File: src/rtl/mem_stage_pkg.sv
// Shared types and constants for the pipeline MEM stage.
package mem_stage_pkg;

   localparam int unsigned DATA_W_DEF = 8;
   localparam int unsigned RD_W       = 3;
   localparam int unsigned CNT_W      = 4;
   localparam int unsigned PERF_W     = 16;

   typedef enum logic {
      IDLE = 1'b0,
      BUSY = 1'b1
   } state_t;

   // Saturating increment for the performance counters.
   function automatic logic [PERF_W-1:0] sat_inc(input logic [PERF_W-1:0] v);
      return (&v) ? v : v + PERF_W'(1);
   endfunction

endpackage

File: src/rtl/data_mem_sram.sv
// Data memory: synchronous write, combinational read, no reset; address wraps modulo DEPTH.
module data_mem_sram #(
   parameter int unsigned DATA_W = 8,
   parameter int unsigned ADDR_W = 8,
   parameter int unsigned DEPTH  = 256
) (
   input  logic              clk,
   input  logic              we,
   input  logic [ADDR_W-1:0] addr,
   input  logic [DATA_W-1:0] wdata,
   output logic [DATA_W-1:0] rdata
);

   localparam int unsigned IDX_W = (DEPTH > 1) ? $clog2(DEPTH) : 1;

   logic [DATA_W-1:0] mem [DEPTH];
   logic [IDX_W-1:0]  idx;

   assign idx = IDX_W'(32'(addr) % DEPTH);

   always_ff @(posedge clk) begin
      if (we) begin
         mem[idx] <= wdata;
      end
   end

   assign rdata = mem[idx];

endmodule

File: src/rtl/mem_stage.sv
// Pipeline MEM stage: multi-cycle data-memory access with upstream stall and MEM/WB register.
// Optional perf counters are built when MEM_STAGE_PERF_CNT_EN is defined.
module mem_stage
   import mem_stage_pkg::*;
#(
   parameter int unsigned DATA_W  = DATA_W_DEF,
   parameter int unsigned ADDR_W  = 8,
   parameter int unsigned DEPTH   = 256,
   parameter int unsigned MEM_LAT = 2
) (
   input  logic              clk,
   input  logic              reset,
   input  logic              ex_valid,
   input  logic [DATA_W-1:0] ex_alu_result,
   input  logic [DATA_W-1:0] ex_store_data,
   input  logic [RD_W-1:0]   ex_rd,
   input  logic              ex_mem_read,
   input  logic              ex_mem_write,
   input  logic              ex_reg_write,
   output logic              mem_stall,
   output logic              wb_valid,
   output logic [DATA_W-1:0] wb_write_data,
   output logic [RD_W-1:0]   wb_rd,
   output logic              wb_reg_write
`ifdef MEM_STAGE_PERF_CNT_EN
   ,
   output logic [PERF_W-1:0] perf_loads,
   output logic [PERF_W-1:0] perf_stores,
   output logic [PERF_W-1:0] perf_stall_cycles
`endif
);

   localparam bit          MULTI    = (MEM_LAT >= 2);
   localparam int unsigned CNT_INIT = MULTI ? MEM_LAT - 2 : 0;

   state_t            state, state_next;
   logic [CNT_W-1:0]  cnt, cnt_next;
   logic              mem_op, is_store, is_load, complete, mem_we;
   logic [ADDR_W-1:0] addr;
   logic [DATA_W-1:0] rdata;

   assign addr = ex_alu_result[ADDR_W-1:0];

   // Next-state, stall and completion decode; write wins when read and write are both set.
   always_comb begin
      mem_op     = ex_valid & (ex_mem_read | ex_mem_write);
      is_store   = ex_valid & ex_mem_write;
      is_load    = ex_valid & ex_mem_read & ~ex_mem_write;
      state_next = state;
      cnt_next   = cnt;
      mem_stall  = 1'b0;
      complete   = 1'b0;
      unique case (state)
         IDLE: begin
            if (mem_op && MULTI) begin
               mem_stall  = 1'b1;
               state_next = BUSY;
               cnt_next   = CNT_W'(CNT_INIT);
            end else begin
               complete = 1'b1;
            end
         end
         BUSY: begin
            if (cnt != '0) begin
               mem_stall = 1'b1;
               cnt_next  = cnt - CNT_W'(1);
            end else begin
               complete   = 1'b1;
               state_next = IDLE;
            end
         end
         default: state_next = IDLE;
      endcase
      // A reset landing on the final cycle abandons the store.
      mem_we = complete & is_store & reset;
   end

   data_mem_sram #(
      .DATA_W (DATA_W),
      .ADDR_W (ADDR_W),
      .DEPTH  (DEPTH)
   ) u_sram (
      .clk   (clk),
      .we    (mem_we),
      .addr  (addr),
      .wdata (ex_store_data),
      .rdata (rdata)
   );

   // State, counter and MEM/WB register; non-completing cycles load a bubble.
   always_ff @(posedge clk) begin
      if (!reset) begin
         state         <= IDLE;
         cnt           <= '0;
         wb_valid      <= 1'b0;
         wb_write_data <= '0;
         wb_rd         <= '0;
         wb_reg_write  <= 1'b0;
      end else begin
         state <= state_next;
         cnt   <= cnt_next;
         if (complete) begin
            wb_valid      <= ex_valid;
            wb_rd         <= ex_rd;
            wb_reg_write  <= ex_valid & ex_reg_write & (ex_rd != '0) & ~ex_mem_write;
            wb_write_data <= is_load ? rdata : ex_alu_result;
         end else begin
            wb_valid     <= 1'b0;
            wb_reg_write <= 1'b0;
         end
      end
   end

`ifdef MEM_STAGE_PERF_CNT_EN
   always_ff @(posedge clk) begin
      if (!reset) begin
         perf_loads        <= '0;
         perf_stores       <= '0;
         perf_stall_cycles <= '0;
      end else begin
         if (complete && is_load) begin
            perf_loads <= sat_inc(perf_loads);
         end
         if (complete && is_store) begin
            perf_stores <= sat_inc(perf_stores);
         end
         if (mem_stall) begin
            perf_stall_cycles <= sat_inc(perf_stall_cycles);
         end
      end
   end
`endif

endmodule

File: config.mk
export PLATFORM = ihp-sg13g2
export DESIGN_NAME = mem_stage
export DESIGN_NICKNAME = d
export VERILOG_FILES = /design/src/rtl/mem_stage_pkg.sv /design/src/rtl/data_mem_sram.sv /design/src/rtl/mem_stage.sv
export SDC_FILE = /design/constraint.sdc
export NUM_CORES = 2
export LEC_CHECK = 0
export BUFFER_PORTS_ARGS = -buffer_cell sg13g2_buf_1
export CAP_MARGIN = 20
export CORE_MARGIN = 17
export CORE_UTILIZATION = 36
export DETAILED_ROUTE_END_ITERATION = 10
export PLACE_DENSITY = 0.58
export SLEW_MARGIN = 30
export SYNTH_ARGS = -nofsm -noshare
export SYNTH_HDL_FRONTEND = slang
export SYNTH_SLANG_ARGS = --single-unit
export TNS_END_PERCENT = 1
File: constraint.sdc
create_clock -name clk -period 3.52 [get_ports clk]
set_clock_uncertainty 0.2 [all_clocks]
set_input_delay 0.352 -clock clk [delete_from_list [all_inputs] [get_ports clk]]
set_output_delay 0.352 -clock clk [all_outputs]
set_load 0.05 [all_outputs]
File: ihp-sg13g2_excerpts/config.mk
# Excerpt of ihp-sg13g2/config.mk
# A value set with ?= is a default, which the design's own settings replace.
export DONT_USE_CELLS += \
sg13g2_lgcp_1 \
sg13g2_sighold \
sg13g2_slgcp_1 \
sg13g2_dfrbp_2
export IO_PLACER_V ?= Metal2
export IO_PLACER_H ?= Metal3
export CORE_MARGIN ?= 17.5
export PLACE_DENSITY ?= 0.65
export MIN_ROUTING_LAYER    ?= Metal2
export MAX_ROUTING_LAYER    ?= Metal5
File: ihp-sg13g2_excerpts/tech.lef
# Excerpt of ihp-sg13g2/lef/sg13g2_tech.lef
LAYER Metal2
  TYPE ROUTING ;
  DIRECTION VERTICAL ;
  PITCH 0.48 ;
  WIDTH 0.20 ;
END Metal2
LAYER Metal3
  TYPE ROUTING ;
  DIRECTION HORIZONTAL ;
  PITCH 0.42 ;
  WIDTH 0.20 ;
END Metal3
LAYER Metal4
  TYPE ROUTING ;
  DIRECTION VERTICAL ;
  PITCH 0.48 ;
  WIDTH 0.20 ;
END Metal4
LAYER Metal5
  TYPE ROUTING ;
  DIRECTION HORIZONTAL ;
  PITCH 0.42 ;
  WIDTH 0.20 ;
END Metal5
# Excerpt of ihp-sg13g2/lef/sg13g2_stdcell.lef
SITE CoreSite
  CLASS CORE ;
  SIZE 0.48 BY 3.78 ;
END CoreSite
File: ihp-sg13g2_excerpts/setRC.tcl
# Excerpt of ihp-sg13g2/setRC.tcl
# kohm/um and pF/um, for estimates until the routed wires are extracted.
set_layer_rc -layer Metal2 -resistance 2.53519E-03 -capacitance 1.69121E-04
set_layer_rc -layer Metal3 -resistance 1.54329E-03 -capacitance 1.82832E-04
set_layer_rc -layer Metal4 -resistance 6.31424E-04 -capacitance 1.66454E-04
set_layer_rc -layer Metal5 -resistance 6.84051E-04 -capacitance 8.57431E-05
set_wire_rc -signal -resistance 2.07259E-03 -capacitance 1.73072E-04
set_wire_rc -clock -resistance 2.48603E-03 -capacitance 1.44812E-04
File: ihp-sg13g2_excerpts/cells.lib
/* Parts of the Liberty data used for synthesis and timing (excerpt, values as in the source).
   Cells: for some kinds of gate, the type with the most instances after synthesis. Some cells of
   the worst setup path after synthesis are included. Some of that path's arcs have their delay
   table, in full. Further tables are examples, with their first few index points only. Other cells,
   attributes and tables are omitted. */
/* ihp-sg13g2/lib/sg13g2_stdcell_typ_1p20V_25C.lib */
library (sg13g2_stdcell_typ_1p20V_25C) {
  delay_model : table_lookup;
  capacitive_load_unit (1,pf);
  leakage_power_unit : "1pW";
  time_unit : "1ns";
  voltage_unit : "1V";
  nom_temperature : 25;
  nom_voltage : 1.2;
  operating_conditions (sg13g2_stdcell_typ_1p20V_25C) {
    process : 1;
    temperature : 25;
    voltage : 1.2;
  }
  lu_table_template (TIMING_DELAY_7x7ds1) {
    variable_1 : input_net_transition;
    variable_2 : total_output_net_capacitance;
  }
  power_lut_template (passive_POWER_7x1ds1) {
    variable_1 : input_transition_time;
  }
  cell (sg13g2_buf_8) {
    area : 23.5872;
    cell_leakage_power : 692.69;
    pin (X) {
      direction : "output";
      function : "A";
      max_capacitance : 2.4;
    }
    pin (A) {
      direction : "input";
      capacitance : 0.00856578;
      rise_capacitance : 0.00870885;
      fall_capacitance : 0.00842272;
    }
  }
  cell (sg13g2_dfrbpq_1) {
    area : 48.9888;
    cell_leakage_power : 510.516;
    pin (Q) {
      direction : "output";
      function : "IQ";
      max_capacitance : 0.3;
    }
    pin (CLK) {
      direction : "input";
      capacitance : 0.00276968;
      rise_capacitance : 0.00296935;
      fall_capacitance : 0.00253673;
      internal_power () {
        rise_power (passive_POWER_7x1ds1) {
          index_1 ("0.0186, 0.0966, 0.174");
          values ( \
            "0.0110468, 0.0106605, 0.0106869" \
          );
        }
      }
    }
    pin (D) {
      direction : "input";
      capacitance : 0.00141962;
      rise_capacitance : 0.00140953;
      fall_capacitance : 0.00142972;
    }
    pin (RESET_B) {
      direction : "input";
      capacitance : 0.00508666;
      rise_capacitance : 0.00509659;
      fall_capacitance : 0.00507838;
    }
    ff (IQ,IQN) {
      clear : "RESET_B'";
      clocked_on : "CLK";
      next_state : "D";
    }
  }
  cell (sg13g2_mux2_1) {
    area : 18.144;
    cell_leakage_power : 246.339;
    pin (X) {
      direction : "output";
      function : "(!S*A0)+(S*A1)";
      max_capacitance : 0.3;
    }
    pin (A0) {
      direction : "input";
      capacitance : 0.00278055;
      rise_capacitance : 0.00282301;
      fall_capacitance : 0.00273808;
    }
    pin (A1) {
      direction : "input";
      capacitance : 0.00288461;
      rise_capacitance : 0.0029269;
      fall_capacitance : 0.00284232;
    }
    pin (S) {
      direction : "input";
      capacitance : 0.00505031;
      rise_capacitance : 0.00509659;
      fall_capacitance : 0.00500403;
    }
  }
  cell (sg13g2_nand4_1) {
    area : 10.8864;
    pin (Y) {
      direction : "output";
      function : "!(A*B*C*D)";
      max_capacitance : 0.3;
      timing () {
        related_pin : "B";
        timing_sense : negative_unate;
        timing_type : combinational;
        cell_fall (TIMING_DELAY_7x7ds1) {
          index_1 ("0.0186, 0.0966, 0.174, 0.3294, 0.6408, 1.263, 2.5074");
          index_2 ("0.001, 0.0234, 0.039, 0.0648, 0.108, 0.18, 0.3");
          values ( \
            "0.0712232, 0.249198, 0.371532, 0.573904, 0.912287, 1.4768, 2.41725", \
            "0.0971045, 0.281225, 0.404159, 0.607289, 0.945852, 1.51009, 2.45048", \
            "0.115536, 0.311595, 0.435433, 0.638403, 0.97753, 1.54208, 2.48256", \
            "0.142168, 0.366828, 0.495835, 0.701153, 1.0408, 1.60588, 2.54714", \
            "0.179651, 0.458491, 0.602686, 0.821321, 1.16821, 1.73442, 2.67545", \
            "0.235331, 0.597597, 0.774187, 1.02576, 1.4034, 1.98936, 2.93715", \
            "0.322433, 0.80121, 1.02814, 1.34115, 1.78887, 2.44142, 3.4374" \
          );
        }
      }
    }
    pin (A) {
      direction : "input";
      capacitance : 0.00287103;
      rise_capacitance : 0.00290247;
      fall_capacitance : 0.00283958;
    }
    pin (B) {
      direction : "input";
      capacitance : 0.00301034;
      rise_capacitance : 0.00310698;
      fall_capacitance : 0.00291369;
    }
    pin (C) {
      direction : "input";
      capacitance : 0.00302907;
      rise_capacitance : 0.00313842;
      fall_capacitance : 0.00291972;
    }
    pin (D) {
      direction : "input";
      capacitance : 0.00299934;
      rise_capacitance : 0.00312127;
      fall_capacitance : 0.00287742;
    }
  }
  cell (sg13g2_nor2_1) {
    area : 7.2576;
    cell_leakage_power : 82.9235;
    pin (Y) {
      direction : "output";
      function : "!(A+B)";
      max_capacitance : 0.3;
    }
    pin (A) {
      direction : "input";
      capacitance : 0.00304068;
      rise_capacitance : 0.00301218;
      fall_capacitance : 0.00306918;
    }
    pin (B) {
      direction : "input";
      capacitance : 0.00291906;
      rise_capacitance : 0.00299277;
      fall_capacitance : 0.00284534;
    }
  }
  cell (sg13g2_nor4_2) {
    area : 21.7728;
    pin (Y) {
      direction : "output";
      function : "!(A+B+C+D)";
      max_capacitance : 0.6;
      timing () {
        related_pin : "A";
        timing_sense : negative_unate;
        timing_type : combinational;
        cell_rise (TIMING_DELAY_7x7ds1) {
          index_1 ("0.0186, 0.0966, 0.174, 0.3294, 0.6408, 1.263, 2.5074");
          index_2 ("0.001, 0.0468, 0.078, 0.1296, 0.216, 0.36, 0.6");
          values ( \
            "0.111204, 0.386114, 0.570494, 0.875226, 1.38517, 2.23498, 3.65122", \
            "0.13666, 0.41212, 0.597162, 0.9026, 1.41326, 2.26325, 3.67965", \
            "0.153314, 0.431654, 0.616906, 0.92241, 1.43355, 2.28362, 3.69974", \
            "0.175937, 0.465974, 0.651832, 0.95763, 1.47227, 2.31937, 3.73643", \
            "0.202236, 0.523651, 0.715443, 1.02435, 1.53574, 2.3867, 3.80406", \
            "0.226634, 0.61119, 0.819002, 1.14323, 1.66535, 2.51877, 3.93516", \
            "0.251214, 0.738489, 0.981652, 1.3404, 1.89618, 2.77534, 4.20275" \
          );
        }
      }
    }
    pin (A) {
      direction : "input";
      capacitance : 0.00575888;
      rise_capacitance : 0.00569235;
      fall_capacitance : 0.0058254;
    }
    pin (B) {
      direction : "input";
      capacitance : 0.00571716;
      rise_capacitance : 0.00569981;
      fall_capacitance : 0.0057345;
    }
    pin (C) {
      direction : "input";
      capacitance : 0.00567206;
      rise_capacitance : 0.00570015;
      fall_capacitance : 0.00564397;
    }
    pin (D) {
      direction : "input";
      capacitance : 0.00553397;
      rise_capacitance : 0.00571868;
      fall_capacitance : 0.00534926;
    }
  }
}
Use of the excerpt's cells after synthesis
instances and area
  cell type                      number  area (um^2)
  mux2_1                         2087    37866.5
  dfrbpq_1                       2066    101210.9
  buf_8                          274     6462.9
  nor2_1                         168     1219.3
  nand4_1                        17      185.1
  nor4_2                         5       108.9
  types not in the excerpt (31)  1896    34046.3
  total                          6513    181099.8

Cell delays on the worst setup path before layout
OpenSTA, ideal clock, no wires.

start of the path
  path kind = input to register
  input arrival = 0.3520 ns

arcs
  cell type  pins     transitions   input transition (ns)  fanout  output load (pF)  arc delay (ns)
  buf_16     A -> X   rise -> rise  0.0000                 7       0.0955            0.0656
  buf_16     A -> X   rise -> rise  0.0367                 8       0.1064            0.0857
  buf_16     A -> X   rise -> rise  0.0408                 10      0.0865            0.0837
  mux4_1     S0 -> X  rise -> fall  0.0361                 1       0.0028            0.2104
  mux2_1     A1 -> X  fall -> fall  0.0380                 1       0.0029            0.1113
  a22oi_1    B1 -> Y  fall -> rise  0.0354                 1       0.0031            0.0762
  nand4_1    D -> Y   rise -> fall  0.0688                 1       0.0058            0.1384
  nor4_2     A -> Y   fall -> rise  0.1030                 1       0.0031            0.1507
  nand4_1    B -> Y   rise -> fall  0.0922                 1       0.0027            0.1098
  a21o_1     A1 -> X  fall -> fall  0.0761                 1       0.0014            0.1153

end of the path
  arrival = 1.4990 ns
  required time = 3.2011 ns
  path slack = 1.7021 ns

==> flow_summary.ini <==
[min_path]
hp-class = reg2reg
holdPathStages = 2

[cts]
cts_setup_buffers = 0
htree_levels = 6
clock_path_buffers = 4
ctsResizeCount = 0
cts_made_buffers = 340
clock-sinks = 2066
cts_tree = built
clkLatencyLatePin_ns = 0.47
path_clk_slew_ns = 0.03
root_buffer = buf_16

[critical_path]
worstRegToRegCells = 10
critPathLaunchType = input port
crit_fanout = 8
criticalPathCategory = in2reg
crit_path_end_kind = flip-flop
required_ns = 3.67
cp.arrival_ns = 3.21
reg2reg_slack_ns = 0.99

[logic_synthesis]
synth_warnings = 1
synth-seq-cells = 2066
ys_seq_area_frac = 0.5589
synthesis.instances = 6513
synth_top_area_cell = dfrbpq_1
yosysMostFrequentCell = mux2_1
synth.area.top_cells = dfrbpq_1 56%, mux2_1 21%, mux4_1 11%
yosysTopAreaCellShare = 0.5589
netlist_area_mm2 = 0.1811
ys_top_cells_by_count = 2,087 x mux2_1, 2,066 x dfrbpq_1, 509 x mux4_1
synth.distinct_cells = 37
synth.avg_cell_area_um2 = 27.81
synthFlopType = dfrbpq_1

[detailed_routing]
totalWireLength_mm = 404.2
drt_pass1_iterations = 5
drt-vias-per-instance = 6.267
vias = 57870
drcViolationCount = 0
ant_nets = 0
drt_iter0_markers = 2980
wl_per_cell_um = 43.77

[pwr]
p_per_area_mw_per_mm2 = 268.6
pwr-share-clk = 0.391
peakVddDrop_uv = 9717
p_switching_mw = 8.783
finalPower_mw = 56.08
comb_power_share = 0.039
p_leak_nw = 19630
p_sw_frac = 0.1566
power.internal_mw = 47.28
seqPwrFrac = 0.570

[floorplanning]
nWellTaps = 0
io_pins = 39
die_y_um = 743.3
rows = 187
die_area_mm2 = 0.5525
core_mm2 = 0.5011
start_util = 0.3614
die_w_um = 743.3

[run_status]
status = finished, violations left
violations = fanout limit

[place]
place_hpwl_mm = 303.3
gp_congestion = 0.4754
port_buffers = 38
place_area_mm2 = 0.1926

[sta]
drv_fanout = 2
post-route-period-util = 0.8673
drv_slew = 0
period_needed_ns = 3.053
holdWs_ns = 0.09537
finalHoldViolCount = 0
rsz0062_at_grt = no
tns_ns = 0
worstMarginPinSlew_ns = 0.8087
relSlewSlack = 0.6775
finalSetupViolCount = 0
fmax_mhz = 327.5

[global_routing]
antenna_found_initial = 10
use_metal4 = 0.002203
grt_overflow_total = 0
first_global_vias = 63420
use_metal3 = 0.1603
busiest_layer = Metal2
grt_max_degree = 17
grt_first_pass_wirelength_mm = 568.9
grt_usage = 0.09158
metal2_usage = 0.2060

[finish]
final_cell_area_mm2 = 0.2088
final_layout_size_suffix_gt1_frac = 0.09109
area_growth_pct = 15.30
fin_nets = 9250

[run]
drv_cap = 0
## layout make-up
class	count	area, um^2
inverters	13	81.65
repair buffers	1101	9596
fillers	28500	292300
diodes	2	10.89
clock buffers	350	15880
tie cells	2066	14990
flip-flops and latches	2066	101200
multi-input cells	3637	67050
## power groups by stage
stage          Sequential (mW)  Clock (mW)  Combinational, mW
5_1_grt                   31.9        22.9               2.34
3_3_place_gp              32.2           0               2.12
4_1_cts                   32.0        22.0               2.14
6_report                  32.0        21.9               2.18
3_5_place_dp              32.2           0               2.12
2_1_floorplan             32.2           0               1.59
## what timing repair did
action | 4_1_cts | 5_1_grt
hold buffers | 18 | 0
hold endpoints to repair | 26 | 0
setup endpoints to repair | 0 | 0
## flip-flops by register name (all words and copies together) (netlist names)
signal and cells:
wb_rd 3, state 1, cnt 4, wb_valid 1, u_sram.mem 2048, wb_write_data 8
wb_reg_write 1
## path summary, 6_finish.rpt
path                          from                 end
setup reg to reg             state  u_sram.mem[224][3]
setup / recovery  ex_alu_result[4]    wb_write_data[2]
hold / removal            wb_rd[2]            wb_rd[2]
hold reg to reg           wb_rd[2]            wb_rd[2]
## metrics by stage
step	setup WS [ns]	util	std cells
finish	0.4670	0.4167	9235
global route	0.3900	0.4167	9233
CTS	0.5689	0.4167	9233
detailed placement	0.1385	0.3844	8865
global placement	0.1437	0.3844	8865
floorplan	1.702	-	8578
## worst max-delay path, stage by stage
cell           delay [ns]
dlygate4sd3_1        0.37
buf_1                0.26
buf_2                0.21
inv_1                0.15
nand2_1              0.43
buf_1                0.23
a21oi_1              0.18
nor4_1               0.12
nor2_1               0.21
nor4_2               0.08
o21ai_1              0.10
nor2b_1              0.13
dlygate4sd3_1        0.37
## routing by layer
metal	up-vias	routed length, um
Metal1	29280	-
Metal2	27590	201600
Metal3	948	192300
Metal4	56	8414
Metal5	-	1918
## kinds of logic (layout without fill, tap and decap cells)
kind of cell	Yosys count	count (layout)	synth area share
mux	2596	2596	0.3162
flops	2066	2066	0.5589
buf+inv	809	1464	0.07089
simple gates	671	671	0.03353
compound gates	370	370	0.02048
other cells	1	2068	0.00004008
## placed cells by master (no fill, tap or decap), types with 2 or more instances in the layout
cell and count:
mux2_1 2087, dfrbpq_1 2066, tiehi 2066, buf_1 746, mux4_1 509, buf_16 351
buf_2 250, nor2_1 168, o21ai_1 164, nor2_2 141, nand2b_1 132, a22oi_1 121
nand2_1 82, a21oi_1 58, nand3_1 53, buf_4 50, buf_8 36, a221oi_1 22
nor3_1 20, dlygate4sd3_1 18, nand4_1 17, and2_1 12, nor4_1 12, nor2b_1 10
inv_1 9, nor4_2 5, a21o_1 5, and3_1 4, or2_1 4, inv_2 3
antennanp 2, nor3_2 2, or4_1 2, and4_1 2, or3_1 2
(Power assumes the default switching activity.)
